This run uses the IHP SG13G2 PDK with a modified .lib file. The gates' delay, capacitance and power values were changed, so the results differ from those of the original IHP SG13G2. The other PDK files (.lef, .gds, wire RC) are unchanged.

### config.mk
export PLATFORM = ihp-sg13g2
export DESIGN_NAME = user_io_ctrl_flat
export DESIGN_NICKNAME = d
export VERILOG_FILES = /design/src/rtl/user_io_ctrl_if.sv /design/src/rtl/user_io_ctrl.sv /design/src/flat_wrapper.sv
export SDC_FILE = /design/constraint.sdc
export NUM_CORES = 1
export LEC_CHECK = 0
export BUFFER_PORTS_ARGS = -buffer_cell sg13g2_buf_2
export CAP_MARGIN = 10
export CORE_MARGIN = 22
export CORE_UTILIZATION = 50
export CTS_CLUSTER_DIAMETER = 150
export DETAILED_ROUTE_END_ITERATION = 16
export GPL_TIMING_DRIVEN = 0
export LIB_FILES = /design/modified/sg13g2_stdcell_typ_1p20V_25C.lib
export PLACE_DENSITY = 0.73
export SLEW_MARGIN = 20
export SYNTH_ARGS = -nofsm -noshare
export SYNTH_HDL_FRONTEND = slang
export SYNTH_SLANG_ARGS = --single-unit
### constraint.sdc
create_clock -name wb_clk_i -period 1.3 [get_ports wb_clk_i]
set_input_delay 0.13 -clock wb_clk_i [delete_from_list [all_inputs] [get_ports wb_clk_i]]
set_output_delay 0.13 -clock wb_clk_i [all_outputs]
set_load 0.05 [all_outputs]
### src/rtl/user_io_ctrl_if.sv
// ----------------------------------------------------------------------------
// user_io_ctrl_if
// Wishbone slave bus bundle for user_io_ctrl (classic single-beat accesses).
//   wbs_stb_i / wbs_cyc_i : strobe / cycle from the master
//   wbs_we_i              : 1 = write, 0 = read
//   wbs_sel_i[3:0]        : byte lane enables
//   wbs_adr_i[31:0]       : byte address
//   wbs_dat_i[31:0]       : write data
//   wbs_ack_o             : single-cycle acknowledge from the slave
//   wbs_dat_o[31:0]       : read data from the slave
// ----------------------------------------------------------------------------
interface user_io_ctrl_if;
  logic        wbs_stb_i;
  logic        wbs_cyc_i;
  logic        wbs_we_i;
  logic [3:0]  wbs_sel_i;
  logic [31:0] wbs_dat_i;
  logic [31:0] wbs_adr_i;
  logic        wbs_ack_o;
  logic [31:0] wbs_dat_o;

  modport master (
    output wbs_stb_i, wbs_cyc_i, wbs_we_i, wbs_sel_i, wbs_dat_i, wbs_adr_i,
    input  wbs_ack_o, wbs_dat_o
  );

  modport slave (
    input  wbs_stb_i, wbs_cyc_i, wbs_we_i, wbs_sel_i, wbs_dat_i, wbs_adr_i,
    output wbs_ack_o, wbs_dat_o
  );
endinterface

### src/rtl/user_io_ctrl.sv
// ----------------------------------------------------------------------------
// user_io_ctrl
// Wishbone-slave controller for the user-area GPIO pads. Holds the pad output
// data (OUT) and active-low output enables (OEB), synchronises io_in through
// two flops, and flags rising edges per pin in a sticky W1C status register
// that drives user_irq[0] when enabled.
//
// Ports:
//   wb_clk_i        sole clock, rising edge
//   wb_rst_i        synchronous active-high reset
//   wbs             Wishbone slave bundle (user_io_ctrl_if.slave)
//   io_in[NPINS]    asynchronous pad inputs
//   io_out[NPINS]   pad output data      (= OUT register)
//   io_oeb[NPINS]   pad output enables   (= OEB register, 0 drives the pad)
//   user_irq[2:0]   [0] edge interrupt, [2:1] always 0
//
// Register map (word offset from wbs_adr_i[7:0], LO = bits 31:0, HI = NPINS-1:32):
//   0x00/0x04 OUT  RW   0x08/0x0C OEB RW   0x10/0x14 IN RO
//   0x18/0x1C IRQ_EN RW 0x20/0x24 IRQ_STAT W1C   everything else reads 0
//
// Build option: define USER_IO_CTRL_LOOPBACK_EN to add LOOPBACK (offset 0x28
// bit 0); when set, driven pins feed their own OUT value into the synchroniser.
// ----------------------------------------------------------------------------
module user_io_ctrl #(
  parameter int          NPINS    = 38,
  parameter logic [31:0] ADR_BASE = 32'h3000_0000
) (
  input  logic             wb_clk_i,
  input  logic             wb_rst_i,
  user_io_ctrl_if.slave    wbs,
  input  logic [NPINS-1:0] io_in,
  output logic [NPINS-1:0] io_out,
  output logic [NPINS-1:0] io_oeb,
  output logic [2:0]       user_irq
);

  // Expand byte selects into a 32-bit lane mask.
  function automatic logic [31:0] byte_mask(input logic [3:0] sel);
    return {{8{sel[3]}}, {8{sel[2]}}, {8{sel[1]}}, {8{sel[0]}}};
  endfunction

  // Place a 32-bit lane mask onto the LO or HI half of an NPINS-wide register.
  function automatic logic [NPINS-1:0] lane_mask(input logic hi, input logic [31:0] bm);
    logic [NPINS-1:0] m;
    for (int i = 0; i < NPINS; i++) begin
      m[i] = bm[i % 32] & (hi == (i >= 32));
    end
    return m;
  endfunction

  // Replicate the 32-bit bus word across the register width.
  function automatic logic [NPINS-1:0] lane_data(input logic [31:0] d);
    logic [NPINS-1:0] v;
    for (int i = 0; i < NPINS; i++) begin
      v[i] = d[i % 32];
    end
    return v;
  endfunction

  // Return the LO or HI word of a register; unimplemented HI bits read 0.
  function automatic logic [31:0] read_word(input logic hi, input logic [NPINS-1:0] r);
    logic [63:0] w;
    w = 64'(r);
    return hi ? w[63:32] : w[31:0];
  endfunction

  logic [NPINS-1:0] out_q, out_d, oeb_q, oeb_d, en_q, en_d, stat_q, stat_d;
  logic [NPINS-1:0] s1_q, s1_d, s2_q, s2_d, prev_q, prev_d;
  logic             ack_q, ack_d, irq_q, irq_d;
  logic [31:0]      dat_q, dat_d;
`ifdef USER_IO_CTRL_LOOPBACK_EN
  logic             lb_q, lb_d;
`endif

  logic             req_s, wr_s, hi_s;
  logic [NPINS-1:0] mask_s, wdat_s, clr_s, rise_s, sync_in_s;
  logic [31:0]      rd_s;
  logic             unused_adr_s;

  assign unused_adr_s = ^wbs.wbs_adr_i[1:0];

  // Next-state logic: bus decode, register writes, read mux and edge detection.
  always_comb begin
    req_s  = wbs.wbs_stb_i & wbs.wbs_cyc_i &
             (wbs.wbs_adr_i[31:8] == ADR_BASE[31:8]);
    // Ack is a one-cycle pulse; it self-clears so back-to-back accesses see a gap.
    ack_d  = req_s & ~ack_q;
    wr_s   = ack_d & wbs.wbs_we_i;
    hi_s   = wbs.wbs_adr_i[2];
    mask_s = lane_mask(hi_s, byte_mask(wbs.wbs_sel_i));
    wdat_s = lane_data(wbs.wbs_dat_i);

    out_d  = out_q;
    oeb_d  = oeb_q;
    en_d   = en_q;
    clr_s  = {NPINS{1'b0}};
    rd_s   = 32'h0000_0000;
`ifdef USER_IO_CTRL_LOOPBACK_EN
    lb_d   = lb_q;
`endif

    case (wbs.wbs_adr_i[7:3])
      5'd0: begin
        rd_s = read_word(hi_s, out_q);
        if (wr_s) out_d = (out_q & ~mask_s) | (wdat_s & mask_s);
        else      out_d = out_q;
      end
      5'd1: begin
        rd_s = read_word(hi_s, oeb_q);
        if (wr_s) oeb_d = (oeb_q & ~mask_s) | (wdat_s & mask_s);
        else      oeb_d = oeb_q;
      end
      5'd2: begin
        rd_s = read_word(hi_s, s2_q);
      end
      5'd3: begin
        rd_s = read_word(hi_s, en_q);
        if (wr_s) en_d = (en_q & ~mask_s) | (wdat_s & mask_s);
        else      en_d = en_q;
      end
      5'd4: begin
        rd_s = read_word(hi_s, stat_q);
        if (wr_s) clr_s = wdat_s & mask_s;
        else      clr_s = {NPINS{1'b0}};
      end
`ifdef USER_IO_CTRL_LOOPBACK_EN
      5'd5: begin
        if (hi_s) begin
          rd_s = 32'h0000_0000;
          lb_d = lb_q;
        end else begin
          rd_s = {31'h0000_0000, lb_q};
          if (wr_s && wbs.wbs_sel_i[0]) lb_d = wbs.wbs_dat_i[0];
          else                          lb_d = lb_q;
        end
      end
`endif
      default: begin
        rd_s = 32'h0000_0000;
      end
    endcase

    // Read data is captured on the edge ack rises and held otherwise.
    if (ack_d) dat_d = rd_s;
    else       dat_d = dat_q;

`ifdef USER_IO_CTRL_LOOPBACK_EN
    // Driven pins (OEB = 0) observe their own output data.
    if (lb_q) sync_in_s = (out_q & ~oeb_q) | (io_in & oeb_q);
    else      sync_in_s = io_in;
`else
    sync_in_s = io_in;
`endif
    s1_d   = sync_in_s;
    s2_d   = s1_q;
    prev_d = s2_q;
    rise_s = s2_q & ~prev_q;
    // Set after clear so a new edge wins over a same-cycle W1C.
    stat_d = (stat_q & ~clr_s) | rise_s;
    irq_d  = |(stat_q & en_q);
  end

  // State registers with synchronous reset.
  always_ff @(posedge wb_clk_i) begin
    if (wb_rst_i) begin
      out_q  <= {NPINS{1'b0}};
      oeb_q  <= {NPINS{1'b1}};
      en_q   <= {NPINS{1'b0}};
      stat_q <= {NPINS{1'b0}};
      s1_q   <= {NPINS{1'b0}};
      s2_q   <= {NPINS{1'b0}};
      prev_q <= {NPINS{1'b0}};
      ack_q  <= 1'b0;
      dat_q  <= 32'h0000_0000;
      irq_q  <= 1'b0;
`ifdef USER_IO_CTRL_LOOPBACK_EN
      lb_q   <= 1'b0;
`endif
    end else begin
      out_q  <= out_d;
      oeb_q  <= oeb_d;
      en_q   <= en_d;
      stat_q <= stat_d;
      s1_q   <= s1_d;
      s2_q   <= s2_d;
      prev_q <= prev_d;
      ack_q  <= ack_d;
      dat_q  <= dat_d;
      irq_q  <= irq_d;
`ifdef USER_IO_CTRL_LOOPBACK_EN
      lb_q   <= lb_d;
`endif
    end
  end

  assign wbs.wbs_ack_o = ack_q;
  assign wbs.wbs_dat_o = dat_q;
  assign io_out        = out_q;
  assign io_oeb        = oeb_q;
  assign user_irq      = {2'b00, irq_q};

endmodule

### src/flat_wrapper.sv
// flat-port wrapper written by rule: the top's interface ports become plain ports
module user_io_ctrl_flat 
#(
  parameter int          NPINS    = 38,
  parameter logic [31:0] ADR_BASE = 32'h3000_0000
)
  (wb_clk_i, wb_rst_i, io_in, io_out, io_oeb, user_irq, wbs_wbs_stb_i, wbs_wbs_cyc_i, wbs_wbs_we_i, wbs_wbs_sel_i, wbs_wbs_dat_i, wbs_wbs_adr_i, wbs_wbs_ack_o, wbs_wbs_dat_o);
  user_io_ctrl_if wbs_i ();
  input  logic wb_clk_i;
  input  logic wb_rst_i;
  input  logic [NPINS-1:0] io_in;
  output logic [NPINS-1:0] io_out;
  output logic [NPINS-1:0] io_oeb;
  output logic [2:0] user_irq;
  input wire logic [$bits(wbs_i.wbs_stb_i)-1:0] wbs_wbs_stb_i;
  input wire logic [$bits(wbs_i.wbs_cyc_i)-1:0] wbs_wbs_cyc_i;
  input wire logic [$bits(wbs_i.wbs_we_i)-1:0] wbs_wbs_we_i;
  input wire logic [$bits(wbs_i.wbs_sel_i)-1:0] wbs_wbs_sel_i;
  input wire logic [$bits(wbs_i.wbs_dat_i)-1:0] wbs_wbs_dat_i;
  input wire logic [$bits(wbs_i.wbs_adr_i)-1:0] wbs_wbs_adr_i;
  output wire logic [$bits(wbs_i.wbs_ack_o)-1:0] wbs_wbs_ack_o;
  output wire logic [$bits(wbs_i.wbs_dat_o)-1:0] wbs_wbs_dat_o;
  assign wbs_i.wbs_stb_i = wbs_wbs_stb_i;
  assign wbs_i.wbs_cyc_i = wbs_wbs_cyc_i;
  assign wbs_i.wbs_we_i = wbs_wbs_we_i;
  assign wbs_i.wbs_sel_i = wbs_wbs_sel_i;
  assign wbs_i.wbs_dat_i = wbs_wbs_dat_i;
  assign wbs_i.wbs_adr_i = wbs_wbs_adr_i;
  assign wbs_wbs_ack_o = wbs_i.wbs_ack_o;
  assign wbs_wbs_dat_o = wbs_i.wbs_dat_o;
  user_io_ctrl #(.NPINS(NPINS), .ADR_BASE(ADR_BASE)) u_core (.wb_clk_i(wb_clk_i), .wb_rst_i(wb_rst_i), .wbs(wbs_i), .io_in(io_in), .io_out(io_out), .io_oeb(io_oeb), .user_irq(user_irq));
endmodule
### ihp-sg13g2_excerpts/config.mk
# Excerpt of ihp-sg13g2/config.mk
# A value set with ?= is a default, which the design's own settings replace.
export DONT_USE_CELLS += \
sg13g2_lgcp_1 \
sg13g2_sighold \
sg13g2_slgcp_1 \
sg13g2_dfrbp_2
export MIN_ROUTING_LAYER    ?= Metal2
export MAX_ROUTING_LAYER    ?= Metal5
### ihp-sg13g2_excerpts/tech.lef
# Excerpt of ihp-sg13g2/lef/sg13g2_tech.lef
LAYER Metal1
  TYPE ROUTING ;
  DIRECTION HORIZONTAL ;
  PITCH 0.42 ;
  WIDTH 0.16 ;
END Metal1
LAYER Metal2
  TYPE ROUTING ;
  DIRECTION VERTICAL ;
  PITCH 0.48 ;
  WIDTH 0.20 ;
END Metal2
LAYER Metal3
  TYPE ROUTING ;
  DIRECTION HORIZONTAL ;
  PITCH 0.42 ;
  WIDTH 0.20 ;
END Metal3
LAYER Metal4
  TYPE ROUTING ;
  DIRECTION VERTICAL ;
  PITCH 0.48 ;
  WIDTH 0.20 ;
END Metal4
LAYER Metal5
  TYPE ROUTING ;
  DIRECTION HORIZONTAL ;
  PITCH 0.42 ;
  WIDTH 0.20 ;
END Metal5
# Excerpt of ihp-sg13g2/lef/sg13g2_stdcell.lef
SITE CoreSite
  CLASS CORE ;
  SIZE 0.48 BY 3.78 ;
END CoreSite
### ihp-sg13g2_excerpts/setRC.tcl
# Excerpt of ihp-sg13g2/setRC.tcl
# Resistance in kohm and capacitance in pF, per um of wire. Final timing uses extracted values instead.
set_layer_rc -layer Metal2 -resistance 2.53519E-03 -capacitance 1.69121E-04
set_layer_rc -layer Metal3 -resistance 1.54329E-03 -capacitance 1.82832E-04
set_layer_rc -layer Metal4 -resistance 6.31424E-04 -capacitance 1.66454E-04
set_layer_rc -layer Metal5 -resistance 6.84051E-04 -capacitance 8.57431E-05
set_wire_rc -signal -resistance 2.07259E-03 -capacitance 1.73072E-04
set_wire_rc -clock -resistance 2.48603E-03 -capacitance 1.44812E-04
### ihp-sg13g2_excerpts/modified/cells.lib
/* modified .lib (not the original values) */
/* An excerpt, not the whole library; the values are the modified ones that the flow read. Cells:
   for some kinds of gate, the type with the most total area after synthesis (run 1). It also covers
   part of the worst setup path after synthesis (run 1). Some of that path's arcs have their delay
   table, with only the index points near the path's slews and loads. Where several tables fit an
   arc's edges, the slowest sets its delay; tables that set no delay on this path are left out.
   Further tables are examples, with their first few index points only. Other cells, attributes and
   tables are omitted. */
/* /design/modified/sg13g2_stdcell_typ_1p20V_25C.lib (modified) */
library (sg13g2_stdcell_typ_1p20V_25C) {
  delay_model : table_lookup;
  capacitive_load_unit (1,pf);
  leakage_power_unit : "1pW";
  time_unit : "1ns";
  voltage_unit : "1V";
  input_threshold_pct_fall : 50;
  input_threshold_pct_rise : 50;
  nom_voltage : 1.2;
  output_threshold_pct_fall : 50;
  output_threshold_pct_rise : 50;
  slew_lower_threshold_pct_fall : 20;
  slew_lower_threshold_pct_rise : 20;
  slew_upper_threshold_pct_fall : 80;
  slew_upper_threshold_pct_rise : 80;
  power_lut_template (POWER_7x7ds1) {
    variable_1 : input_transition_time;
    variable_2 : total_output_net_capacitance;
  }
  lu_table_template (TIMING_DELAY_7x7ds1) {
    variable_1 : input_net_transition;
    variable_2 : total_output_net_capacitance;
  }
  power_lut_template (passive_POWER_7x1ds1) {
    variable_1 : input_transition_time;
  }
  cell (sg13g2_a21oi_1) {
    area : 9.072;
    cell_leakage_power : 70.9757;
    pin (Y) {
      direction : "output";
      function : "!((A1*A2)+B1)";
      max_capacitance : 0.3;
      timing () {
        related_pin : "A1";
        timing_sense : negative_unate;
        timing_type : combinational;
        cell_rise (TIMING_DELAY_7x7ds1) {
          index_1 ("0.0186, 0.0966, 0.174");
          index_2 ("0.001, 0.0234, 0.039");
          values ( \
            "0.0267388, 0.101861, 0.15318", \
            "0.0414092, 0.120362, 0.171923", \
            "0.0494399, 0.135918, 0.188134" \
          );
        }
      }
    }
    pin (A1) {
      direction : "input";
      capacitance : 0.00262211;
      rise_capacitance : 0.00259775;
      fall_capacitance : 0.00264647;
    }
    pin (A2) {
      direction : "input";
      capacitance : 0.00265306;
      rise_capacitance : 0.00269336;
      fall_capacitance : 0.00261275;
    }
    pin (B1) {
      direction : "input";
      capacitance : 0.00250411;
      rise_capacitance : 0.00256546;
      fall_capacitance : 0.00244278;
    }
  }
  cell (sg13g2_and2_1) {
    area : 9.072;
    cell_leakage_power : 60.5484;
    pin (X) {
      direction : "output";
      function : "(A*B)";
      max_capacitance : 0.3;
      timing () {
        related_pin : "A";
        timing_sense : positive_unate;
        timing_type : combinational;
        cell_rise (TIMING_DELAY_7x7ds1) {
          index_1 ("0.0186, 0.0966, 0.174");
          index_2 ("0.001, 0.0234, 0.039");
          values ( \
            "0.0457453, 0.0932066, 0.123362", \
            "0.0679562, 0.116089, 0.146192", \
            "0.0825316, 0.131235, 0.161493" \
          );
        }
      }
    }
    pin (A) {
      direction : "input";
      capacitance : 0.00203405;
      rise_capacitance : 0.0020355;
      fall_capacitance : 0.00203259;
    }
    pin (B) {
      direction : "input";
      capacitance : 0.0020289;
      rise_capacitance : 0.0020716;
      fall_capacitance : 0.00198619;
    }
  }
  cell (sg13g2_buf_1) {
    area : 7.2576;
    cell_leakage_power : 59.5712;
    pin (X) {
      direction : "output";
      function : "A";
      max_capacitance : 0.3;
    }
    pin (A) {
      direction : "input";
      capacitance : 0.00255763;
      rise_capacitance : 0.00259078;
      fall_capacitance : 0.00252448;
    }
  }
  cell (sg13g2_buf_8) {
    area : 23.5872;
    pin (X) {
      direction : "output";
      function : "A";
      max_capacitance : 2.4;
      timing () {
        related_pin : "A";
        timing_sense : positive_unate;
        timing_type : combinational;
        cell_fall (TIMING_DELAY_7x7ds1) {
          index_1 ("0.0186, 0.0966, 0.174");
          index_2 ("0.001, 0.1872, 0.312");
          values ( \
            "0.0498022, 0.101581, 0.129799", \
            "0.0791564, 0.131891, 0.160156", \
            "0.0987002, 0.153145, 0.181421" \
          );
        }
      }
    }
    pin (A) {
      direction : "input";
      capacitance : 0.00967933;
      rise_capacitance : 0.009841;
      fall_capacitance : 0.00951767;
    }
  }
  cell (sg13g2_dfrbpq_1) {
    area : 48.9888;
    cell_leakage_power : 255.258;
    pin (Q) {
      direction : "output";
      function : "IQ";
      max_capacitance : 0.3;
      timing () {
        related_pin : "CLK";
        timing_sense : non_unate;
        timing_type : rising_edge;
        cell_fall (TIMING_DELAY_7x7ds1) {
          index_1 ("0.0186, 0.0966");
          index_2 ("0.0234, 0.039, 0.0648, 0.108");
          values ( \
            "0.19448, 0.22667, 0.279799, 0.368701", \
            "0.229573, 0.261891, 0.314992, 0.403754" \
          );
        }
      }
    }
    pin (CLK) {
      direction : "input";
      capacitance : 0.00307434;
      rise_capacitance : 0.00329598;
      fall_capacitance : 0.00281577;
      internal_power () {
        rise_power (passive_POWER_7x1ds1) {
          index_1 ("0.0186, 0.0966");
          values ( \
            "0.0086165, 0.00831519" \
          );
        }
      }
    }
    pin (D) {
      direction : "input";
      capacitance : 0.00157578;
      rise_capacitance : 0.00156458;
      fall_capacitance : 0.00158699;
    }
    pin (RESET_B) {
      direction : "input";
      capacitance : 0.00564619;
      rise_capacitance : 0.00565721;
      fall_capacitance : 0.005637;
    }
    ff (IQ,IQN) {
      clear : "RESET_B'";
      clocked_on : "CLK";
      next_state : "D";
    }
  }
  cell (sg13g2_inv_1) {
    area : 5.4432;
    cell_leakage_power : 39.692;
    pin (Y) {
      direction : "output";
      function : "!(A)";
      max_capacitance : 0.3;
      timing () {
        related_pin : "A";
        timing_sense : negative_unate;
        timing_type : combinational;
        cell_rise (TIMING_DELAY_7x7ds1) {
          index_1 ("0.0186, 0.0966");
          index_2 ("0.001, 0.0234");
          values ( \
            "0.0113106, 0.0466933", \
            "0.0219084, 0.0700585" \
          );
        }
      }
    }
    pin (A) {
      direction : "input";
      capacitance : 0.00278143;
      rise_capacitance : 0.00283162;
      fall_capacitance : 0.00273124;
    }
  }
  cell (sg13g2_mux2_1) {
    area : 18.144;
    cell_leakage_power : 123.169;
    pin (X) {
      direction : "output";
      function : "(!S*A0)+(S*A1)";
      max_capacitance : 0.3;
      timing () {
        related_pin : "S";
        timing_sense : negative_unate;
        timing_type : combinational;
        when : "(A0 * !A1)";
        cell_fall (TIMING_DELAY_7x7ds1) {
          index_1 ("0.0966, 0.174, 0.3294");
          index_2 ("0.001, 0.0234, 0.039");
          values ( \
            "0.085996, 0.118998, 0.137123", \
            "0.096633, 0.129577, 0.147776", \
            "0.111891, 0.144881, 0.16303" \
          );
        }
      }
      internal_power () {
        related_pin : "S";
        rise_power (POWER_7x7ds1) {
          index_1 ("0.0186, 0.0966, 0.174");
          index_2 ("0.001, 0.0234");
          values ( \
            "0.00662604, 0.00690388", \
            "0.00655936, 0.00682311", \
            "0.00653659, 0.00674865" \
          );
        }
      }
    }
    pin (A0) {
      direction : "input";
      capacitance : 0.00336447;
      rise_capacitance : 0.00341584;
      fall_capacitance : 0.00331308;
    }
    pin (A1) {
      direction : "input";
      capacitance : 0.00349038;
      rise_capacitance : 0.00354155;
      fall_capacitance : 0.00343921;
    }
    pin (S) {
      direction : "input";
      capacitance : 0.00611088;
      rise_capacitance : 0.00616687;
      fall_capacitance : 0.00605488;
    }
  }
  cell (sg13g2_nand3_1) {
    area : 9.072;
    cell_leakage_power : 48.8235;
    pin (Y) {
      direction : "output";
      function : "!(A*B*C)";
      max_capacitance : 0.3;
    }
    pin (A) {
      direction : "input";
      capacitance : 0.00331174;
      rise_capacitance : 0.0033531;
      fall_capacitance : 0.00327037;
    }
    pin (B) {
      direction : "input";
      capacitance : 0.00346091;
      rise_capacitance : 0.00358215;
      fall_capacitance : 0.00333968;
    }
    pin (C) {
      direction : "input";
      capacitance : 0.00342605;
      rise_capacitance : 0.00356529;
      fall_capacitance : 0.0032868;
    }
  }
  cell (sg13g2_nand4_1) {
    area : 10.8864;
    pin (Y) {
      direction : "output";
      function : "!(A*B*C*D)";
      max_capacitance : 0.3;
      timing () {
        related_pin : "C";
        timing_sense : negative_unate;
        timing_type : combinational;
        cell_fall (TIMING_DELAY_7x7ds1) {
          index_1 ("0.0186, 0.0966");
          index_2 ("0.001, 0.0234, 0.039");
          values ( \
            "0.0609761, 0.197978, 0.292308", \
            "0.0807268, 0.221069, 0.31572" \
          );
        }
      }
    }
    pin (A) {
      direction : "input";
      capacitance : 0.00330168;
      rise_capacitance : 0.00333784;
      fall_capacitance : 0.00326552;
    }
    pin (B) {
      direction : "input";
      capacitance : 0.00346189;
      rise_capacitance : 0.00357303;
      fall_capacitance : 0.00335074;
    }
    pin (C) {
      direction : "input";
      capacitance : 0.00348343;
      rise_capacitance : 0.00360918;
      fall_capacitance : 0.00335768;
    }
    pin (D) {
      direction : "input";
      capacitance : 0.00344924;
      rise_capacitance : 0.00358946;
      fall_capacitance : 0.00330903;
    }
  }
  cell (sg13g2_nor2_1) {
    area : 7.2576;
    pin (Y) {
      direction : "output";
      function : "!(A+B)";
      max_capacitance : 0.3;
      timing () {
        related_pin : "A";
        timing_sense : negative_unate;
        timing_type : combinational;
        cell_rise (TIMING_DELAY_7x7ds1) {
          index_1 ("0.0186, 0.0966, 0.174");
          index_2 ("0.001, 0.0234");
          values ( \
            "0.030622, 0.126229", \
            "0.0478957, 0.148949", \
            "0.0572816, 0.168773" \
          );
        }
      }
    }
    pin (A) {
      direction : "input";
      capacitance : 0.00316231;
      rise_capacitance : 0.00313267;
      fall_capacitance : 0.00319195;
    }
    pin (B) {
      direction : "input";
      capacitance : 0.00303582;
      rise_capacitance : 0.00311248;
      fall_capacitance : 0.00295915;
    }
  }
  cell (sg13g2_nor2b_1) {
    area : 9.072;
    cell_leakage_power : 119.837;
    pin (Y) {
      direction : "output";
      function : "!(A+!B_N)";
      max_capacitance : 0.3;
      internal_power () {
        related_pin : "B_N";
        rise_power (POWER_7x7ds1) {
          index_1 ("0.0186, 0.0966, 0.174");
          index_2 ("0.001, 0.0234");
          values ( \
            "0.00296877, 0.00308258", \
            "0.00290098, 0.00304665", \
            "0.00287829, 0.00301209" \
          );
        }
      }
    }
    pin (A) {
      direction : "input";
      capacitance : 0.00304042;
      rise_capacitance : 0.00311728;
      fall_capacitance : 0.00296356;
    }
    pin (B_N) {
      direction : "input";
      capacitance : 0.00235657;
      rise_capacitance : 0.00238798;
      fall_capacitance : 0.00232517;
    }
  }
  cell (sg13g2_o21ai_1) {
    area : 9.072;
    cell_leakage_power : 92.4472;
    pin (Y) {
      direction : "output";
      function : "!((A1+A2)*B1)";
      max_capacitance : 0.3;
      timing () {
        related_pin : "A1";
        timing_sense : negative_unate;
        timing_type : combinational;
        cell_rise (TIMING_DELAY_7x7ds1) {
          index_1 ("0.0186, 0.0966");
          index_2 ("0.001, 0.0234");
          values ( \
            "0.035426, 0.118522", \
            "0.0505346, 0.135697" \
          );
        }
      }
    }
    pin (A1) {
      direction : "input";
      capacitance : 0.00343898;
      rise_capacitance : 0.00353346;
      fall_capacitance : 0.0033445;
    }
    pin (A2) {
      direction : "input";
      capacitance : 0.00340741;
      rise_capacitance : 0.00359809;
      fall_capacitance : 0.00321673;
    }
    pin (B1) {
      direction : "input";
      capacitance : 0.00327382;
      rise_capacitance : 0.00336561;
      fall_capacitance : 0.00318203;
    }
  }
  cell (sg13g2_or2_1) {
    area : 9.072;
    cell_leakage_power : 67.788;
    pin (X) {
      direction : "output";
      function : "(A+B)";
      max_capacitance : 0.3;
    }
    pin (A) {
      direction : "input";
      capacitance : 0.00237;
      rise_capacitance : 0.00236093;
      fall_capacitance : 0.00237906;
    }
    pin (B) {
      direction : "input";
      capacitance : 0.00220524;
      rise_capacitance : 0.002255;
      fall_capacitance : 0.00215546;
    }
  }
  cell (sg13g2_or4_1) {
    area : 14.5152;
    pin (X) {
      direction : "output";
      function : "(A+B+C+D)";
      max_capacitance : 0.3;
      timing () {
        related_pin : "B";
        timing_sense : positive_unate;
        timing_type : combinational;
        cell_fall (TIMING_DELAY_7x7ds1) {
          index_1 ("0.0966, 0.174, 0.3294");
          index_2 ("0.001, 0.0234");
          values ( \
            "0.118475, 0.168116", \
            "0.129764, 0.179753", \
            "0.147281, 0.198948" \
          );
        }
      }
    }
    pin (A) {
      direction : "input";
      capacitance : 0.00248434;
      rise_capacitance : 0.00249698;
      fall_capacitance : 0.00247169;
    }
    pin (B) {
      direction : "input";
      capacitance : 0.00239726;
      rise_capacitance : 0.00243096;
      fall_capacitance : 0.00236358;
    }
    pin (C) {
      direction : "input";
      capacitance : 0.00236581;
      rise_capacitance : 0.00241476;
      fall_capacitance : 0.00231688;
    }
    pin (D) {
      direction : "input";
      capacitance : 0.002287;
      rise_capacitance : 0.00238711;
      fall_capacitance : 0.00218689;
    }
  }
  cell (sg13g2_tiehi) {
    area : 7.2576;
    cell_leakage_power : 27.2911;
    pin (L_HI) {
      direction : "output";
      function : "1";
    }
  }
}
# results with the modified .lib
==> Cells and area after synthesis (run 1), for the excerpt's cell types <==
{ "synth_cells_by_type": {"columns": ["lib_cell", "count", "total_area_um2"], "rows": [
  ["dfrbpq_1", 300, 14696.6],
  ["mux2_1", 158, 2866.8],
  ["nor2b_1", 176, 1596.7],
  ["o21ai_1", 99, 898.1],
  ["a21oi_1", 77, 698.5],
  ["or2_1", 70, 635.0],
  ["buf_1", 83, 602.4],
  ["nor2_1", 72, 522.5],
  ["inv_1", 95, 517.1],
  ["nand3_1", 40, 362.9],
  ["and2_1", 32, 290.3],
  ["nand4_1", 13, 141.5],
  ["buf_8", 2, 47.2],
  ["or4_1", 1, 14.5],
  ["tiehi", 1, 7.3],
  ["other types (17)", 214, 2190.9],
  ["total", 1433, 26088.4]
]} }

==> Cell delays on the worst setup path before layout (run 1) <==
Ideal clock, no wire load.
{ "synth_launch": {"path_type": "reg-to-reg", "launch_clock_arrival_ns": 0.0000} }
{ "synth_arcs": {"columns": ["lib_cell", "pins", "edge_in_out", "input_transition_ns", "fanout", "load_pF", "arc_delay_ns"], "rows": [
  ["dfrbpq_1", "CLK -> Q", "rise -> fall", 0.0000, 2, 0.0532, 0.2475],
  ["nor2_1", "A -> Y", "fall -> rise", 0.1557, 1, 0.0036, 0.0678],
  ["nand4_1", "C -> Y", "rise -> fall", 0.0466, 3, 0.0115, 0.1326],
  ["or4_1", "B -> X", "fall -> fall", 0.1239, 1, 0.0040, 0.1291],
  ["buf_4", "A -> X", "fall -> fall", 0.0262, 10, 0.0361, 0.0715],
  ["buf_8", "A -> X", "fall -> fall", 0.0333, 10, 0.0383, 0.0657],
  ["nor3_2", "B -> Y", "fall -> rise", 0.0239, 6, 0.0370, 0.1661],
  ["mux2_1", "S -> X", "rise -> fall", 0.1930, 1, 0.0016, 0.0994]
]} }
{ "synth_path_end": {"arrival_ns": 0.9796, "t_required_ns": 1.1919, "setup_slack_ns": 0.2122} }

# results with the modified .lib
==> results of run 1 <==
-- power breakdown --
group          switching, µW  internal [µW]
sequential              88.0           9800
clock                   2960           5040
combinational            607            359
total                   3650          15200
-- worst min path at each step --
stage | startpoint | to | slack [ps]
after global routing | wbs_wbs_dat_i[31] | u_core.io_oeb[31] | 40
after CTS | wbs_wbs_dat_i[12] | u_core.io_oeb[12] | 50
after global placement | u_core.s1_q[21] | u_core.prev_d[21] | 220
final | wbs_wbs_dat_i[29] | u_core.io_oeb[29] | 70
after floorplan | io_in[0] | u_core.s1_q[0] | 200
after detailed placement | u_core.s1_q[36] | u_core.prev_d[36] | 220
-- through the flow --
stage / hold WS, ps / util
after floorplan: 202 / -
after global placement: 217 / 0.584
after detailed placement: 217 / 0.595
after CTS: 45.2 / 0.648
after global routing: 39.7 / 0.648
final: 72.8 / 0.648
-- cells in the final DEF (no fill, tap or decap), types with 3 or more instances in the layout --
cell type      instances
a21o_1                31
a21oi_1               77
a221oi_1               7
a22oi_1               23
and2_1                32
buf_1                152
buf_16                40
buf_2                237
buf_4                  7
buf_8                 13
dfrbpq_1             300
dlygate4sd3_1         38
inv_1                 95
mux2_1               158
nand2_1               39
nand3_1               40
nand4_1               13
nor2_1                71
nor2b_1              176
nor3_1                68
nor3_2                 3
nor4_1                 9
nor4_2                 3
o21ai_1               99
or2_1                 70
tiehi                300
-- timing repair --
| action | in CTS | in global routing |
|---|---|---|
| gates resized for setup | 3 | 10 |
| setup buffers | 5 | 0 |
| gates cloned | 0 | 0 |
| pin swaps | 4 | 0 |
| endpoints found under the setup margin | 63 | 53 |
| hold endpoints to repair | 38 | 0 |
| hold buffers | 38 | 0 |
-- kinds of logic after synthesis --
family,Yosys count
multiplexers,158
AO/OA/AOI/OAI,237
buffers and inverters,201
AND/OR/NAND/NOR,535
other,2
flip-flops,300
-- critical path, stage by stage --
cell and delay (ps):
buf_2 60, buf_1 150, and2_1 80, buf_1 70, nand2_1 140, buf_2 120, buf_1 170, buf_1 130
buf_1 180, o21ai_1 90, o21ai_1 60, a21oi_1 50
-- area by class of cell --
type                       instances  share of cell area
tie                              302              0.0654
inverter                          95              0.0154
clock inverter                     1            0.000325
buffer                           106              0.0259
sequential                       300               0.439
timing repair buffer             332              0.0955
multi-input combinational        930               0.298
clock buffer                      49              0.0605
-- registers in the layout, summed over array words and instances (netlist names), 32 cells and up --
signal and cells:
u_core.wbs.wbs_dat_o 32, u_core.prev_d 38, u_core.io_oeb 38, u_core.prev_q 38, u_core.en_q 38, u_core.stat_q 38
u_core.io_out 38, u_core.s1_q 38
-- layer usage --
layer / GRT usage / vias up / part of all wire
Metal5: 0 / - / 0.0017
Metal4: 0.00943 / 10 / 0.065
Metal3: 0.205 / 528 / 0.46
Metal2: 0.295 / 5647 / 0.48
Metal1: - / 6120 / -
==> impl_metrics.py, run 1 <==
metrics = {
    "outcome": {
        "status": "complete, no violations",
    },
    "global_routing": {
        "grt_start_max_net_pins": 9,
        "grt_pass1_wl_um": 101000,
        "overflow": 0,
        "antenna_found_initial": 0,
        "grt_pass1_vias": 12100,
        "grt.total_usage": 0.125,
    },
    "pwr": {
        "p_leak_uw": 0.669,
        "p_per_area_nw_per_um2": 563,
        "peakVddDrop_v": 0.0129,
        "power.total_uw": 18900,
    },
    "yosys": {
        "ys.flop_type": "dfrbpq_1",
        "yosys-top-cells-count": "300 x dfrbpq_1, 176 x nor2b_1, 158 x mux2_1, 99 x o21ai_1, 95 x inv_1",
        "synth.cell_area_um2": 26100,
        "synth_area_leaders": "dfrbpq_1 56%, mux2_1 11%, nor2b_1 6.1%, o21ai_1 3.4%, a21oi_1 2.7%",
        "synth-seq-cells": 300,
        "synth.most_common_cell": "dfrbpq_1",
        "syn_avg_cell_area_um2": 18.2,
        "syn_inst": 1433,
        "synth_top_cell_area_share": 0.563,
        "synth_cell_type_count": 32,
        "yosys.area_share.simple": 0.183,
        "yosys_warnings": 1,
        "yosys.area_share.xor_xnor": 0,
        "synth_compound_area_frac": 0.0898,
        "seq_area_frac_synth": 0.563,
        "yosys.area.top_type": "dfrbpq_1",
        "synth.area.mux_share": 0.110,
        "synth_comb_area_leader": "simple AND/OR/NAND/NOR gates",
    },
    "place": {
        "dp_hpwl_um": 56900,
        "placedCellCount": 2022,
        "postPlaceCellArea_um2": 30800,
        "routabilityCongestion": 0.544,
        "dp_slack_ps": -252,
        "numPortBuffers": 213,
    },
    "timing": {
        "worst-slew-pin-transition_ps": 350,
        "drv_fanout": 0,
        "grt_setup_unrepaired": "no",
        "drv_slew": 0,
        "period_needed_ps": 1290,
        "layout_setup_ws_ps": 5.43,
        "hold_viol_final": 0,
        "max_slew_margin": 0.860,
        "max_freq_mhz": 772,
        "fin_crit_sh": 0.996,
        "setup_tns_ps": 0,
        "setup_violations": 0,
        "skew_ps": 7.31,
    },
    "setup_path": {
        "r2r_slack_ps": 100,
        "critPathLaunchType": "primary input",
        "crit_type": "primary input to flop",
        "cp-endpoint": "u_core.wbs.wbs_dat_o[25]",
        "r2r-end": "u_core.wbs.wbs_dat_o[5]",
        "rr_worst_depth": 11,
        "r2r-start": "u_core.wbs.wbs_ack_o",
        "critPathArrivalTime_ps": 1430,
        "worstPathRequired_ps": 1430,
        "cp-startpoint": "wbs_wbs_adr_i[4]",
        "cp-end-kind": "flop",
        "cp_max_fo": 8,
    },
    "final_layout": {
        "multiInputGateArea_um2": 10000,
        "post-route-cell-area_um2": 33500,
        "drive_gt1_frac": 0.145,
        "diodes": 0,
        "nets": 2225,
        "fillCellCount": 2553,
        "syn2layout_area_growth_pct": 28.4,
        "register_area_um2": 14700,
        "final_cells": 2115,
    },
    "clocking": {
        "root_buffer": "buf_8",
        "clock-sinks": 300,
        "path_clk_slew_ps": 20,
        "htree_levels": 3,
        "clock_latency_ps": 250,
        "cts_tree": "built",
        "clk_path_buf_depth": 3,
        "cts_made_buffers": 47,
    },
    "min_path": {
        "hold_class": "primary input to flop",
        "min_path_cells": 3,
    },
    "detailed_routing": {
        "routed-wl-metal3_um": 32700,
        "dr_wl_metal4_um": 4660,
        "wl_um": 71700,
        "wl_metal2_um": 34200,
        "postRouteAntennaNets": 0,
        "viasPerCell": 5.82,
        "drc": 0,
        "wire_per_inst_um": 33.9,
        "vias": 12300,
        "drt-initial-drc-count": 855,
        "first_pass_iters": 5,
    },
    "floorplan": {
        "start_util": 0.505,
        "io_pins": 223,
        "die_x_um": 272,
        "die_area_um2": 74200,
        "core.rowCount": 60,
        "coreArea_um2": 51700,
        "nWellTaps": 0,
        "die_h_um": 272,
    },
    "job": {
        "drv_cap": 0,
    },
}
(Power assumes the default switching activity.)
==> run 2: changes to the inputs <==
==> constraint.sdc (replaced) <==
create_clock -name wb_clk_i -period 1.3 [get_ports wb_clk_i]
set_input_delay 0.39 -clock wb_clk_i [delete_from_list [all_inputs] [get_ports wb_clk_i]]
set_output_delay 0.39 -clock wb_clk_i [all_outputs]
set_load 0.05 [all_outputs]
# results with the modified .lib
==> impl_metrics.py, run 2 (synthesis gave the netlist of run 1 again) <==
metrics = {
    "detailed_routing": {
        "drt-initial-drc-count": 972,
        "wire_per_inst_um": 34.1,
        "drc": 0,
        "first_pass_iters": 4,
        "vias": 12200,
        "postRouteAntennaNets": 0,
        "wl_um": 70900,
        "viasPerCell": 5.86,
    },
    "floorplan": {
        "core.rowCount": 60,
        "start_util": 0.505,
        "nWellTaps": 0,
        "io_pins": 223,
        "die_area_um2": 74200,
        "coreArea_um2": 51700,
        "die_x_um": 272,
        "die_h_um": 272,
    },
    "global_routing": {
        "grt_start_max_net_pins": 9,
        "grt.total_usage": 0.124,
        "grt_pass1_wl_um": 99500,
        "antenna_found_initial": 0,
        "grt_pass1_vias": 11900,
        "overflow": 0,
    },
    "setup_path": {
        "cp-end-kind": "flop",
        "critPathArrivalTime_ps": 1430,
        "crit_type": "primary input to flop",
        "critPathLaunchType": "primary input",
        "worstPathRequired_ps": 1430,
        "cp_max_fo": 8,
    },
    "clocking": {
        "clock_latency_ps": 250,
        "clock-sinks": 300,
        "root_buffer": "buf_8",
        "clk_path_buf_depth": 3,
        "htree_levels": 3,
        "path_clk_slew_ps": 20,
        "cts_tree": "built",
        "cts_made_buffers": 47,
    },
    "timing": {
        "drv_fanout": 0,
        "setup_violations": 1,
        "max_slew_margin": 0.904,
        "whs_ps": 219,
        "drv_slew": 0,
        "fin_crit_sh": 1.00,
        "max_freq_mhz": 769,
        "hold_viol_final": 0,
        "period_needed_ps": 1300,
        "layout_setup_ws_ps": -1.05,
        "worst-slew-pin-transition_ps": 240,
        "skew_ps": 5.94,
    },
    "pwr": {
        "p_leak_uw": 0.676,
        "peakVddDrop_v": 0.0119,
        "p_per_area_nw_per_um2": 569,
    },
    "final_layout": {
        "drive_gt1_frac": 0.163,
        "diodes": 0,
        "multiInputGateArea_um2": 10000,
        "syn2layout_area_growth_pct": 26.5,
        "post-route-cell-area_um2": 33000,
        "nets": 2189,
        "register_area_um2": 14700,
        "fillCellCount": 2597,
        "layout_common_cells": "300 x dfrbpq_1, 300 x tiehi, 259 x buf_2",
    },
    "place": {
        "routabilityCongestion": 0.544,
        "numPortBuffers": 213,
        "postPlaceCellArea_um2": 30800,
        "dp_hpwl_um": 56900,
    },
    "outcome": {
        "status": "finished, violations left",
        "violations": "setup timing",
    },
    "job": {
        "drv_cap": 0,
    },
    "min_path": {
        "hold_class": "flop to flop",
    },
}
[run 2: cell count changes in the layout (fill, tap and decap cells not counted), sizes merged]
cell and change:
dlygate4sd3 -38, buf +2
[run 2: critical path, stage by stage]
cell,delay (ps)
buf_2,60
buf_2,100
and2_1,70
buf_1,80
nand2_2,90
buf_2,100
buf_2,120
buf_1,110
buf_2,130
o21ai_1,70
o21ai_1,60
a21oi_1,40
[run 2: power breakdown]
| part | switching, µW | internal, µW |
|---|---|---|
| Combinational | 599 | 304 |
| Sequential | 86.5 | 9800 |
| Clock | 2950 | 5040 |
| Total | 3640 | 15100 |
[run 2: worst paths after layout]
path                        startpoint                  endpoint  slack (ps)  cells after the start
setup / recovery      wbs_wbs_adr_i[4]  u_core.wbs.wbs_dat_o[25]          -1                     12
setup reg to reg  u_core.wbs.wbs_ack_o  u_core.wbs.wbs_dat_o[24]         130                      9
hold reg to reg        u_core.s1_q[36]         u_core.prev_d[36]         220                      1
hold / removal         u_core.s1_q[36]         u_core.prev_d[36]         220                      1
[run 2: final cells by class]
class                           count  share of cell area
Multi-Input combinational cell    930               0.303
Clock buffer                       49              0.0614
Tie cell                          302              0.0664
Clock inverter                      1            0.000330
Buffer                            106              0.0271
Timing Repair Buffer              296              0.0806
Sequential cell                   300               0.445
Inverter                           95              0.0157
[run 2: routing by layer]
layer,GRT usage,wire [µm]
Metal5,0,43
Metal2,0.290,33900
Metal3,0.205,32600
Metal4,0.00943,4440
[run 2: stage by stage]
step / setup TNS [ps] / power, µW / instances / util / setup WS [ps]
5_1_grt: -2.50 / 19200 / 2079 / 0.638 / -2.50
4_1_cts: 0 / 18700 / 2079 / 0.637 / 2.63
3_3_place_gp: -24320 / 10700 / 1946 / 0.584 / -215
2_1_floorplan: 0 / 10400 / 1733 / - / 40.9
3_5_place_dp: -66410 / 10800 / 2022 / 0.595 / -512
6_report: -1.05 / 18800 / 2079 / 0.638 / -1.05
[run 2: repair_timing]
item,4_1_cts,5_1_grt
hold endpoints to repair,0,0
hold buffers,0,0
setup endpoints to repair,144,115
pin swaps,6,0
setup buffers,7,0
gates resized for setup,21,31
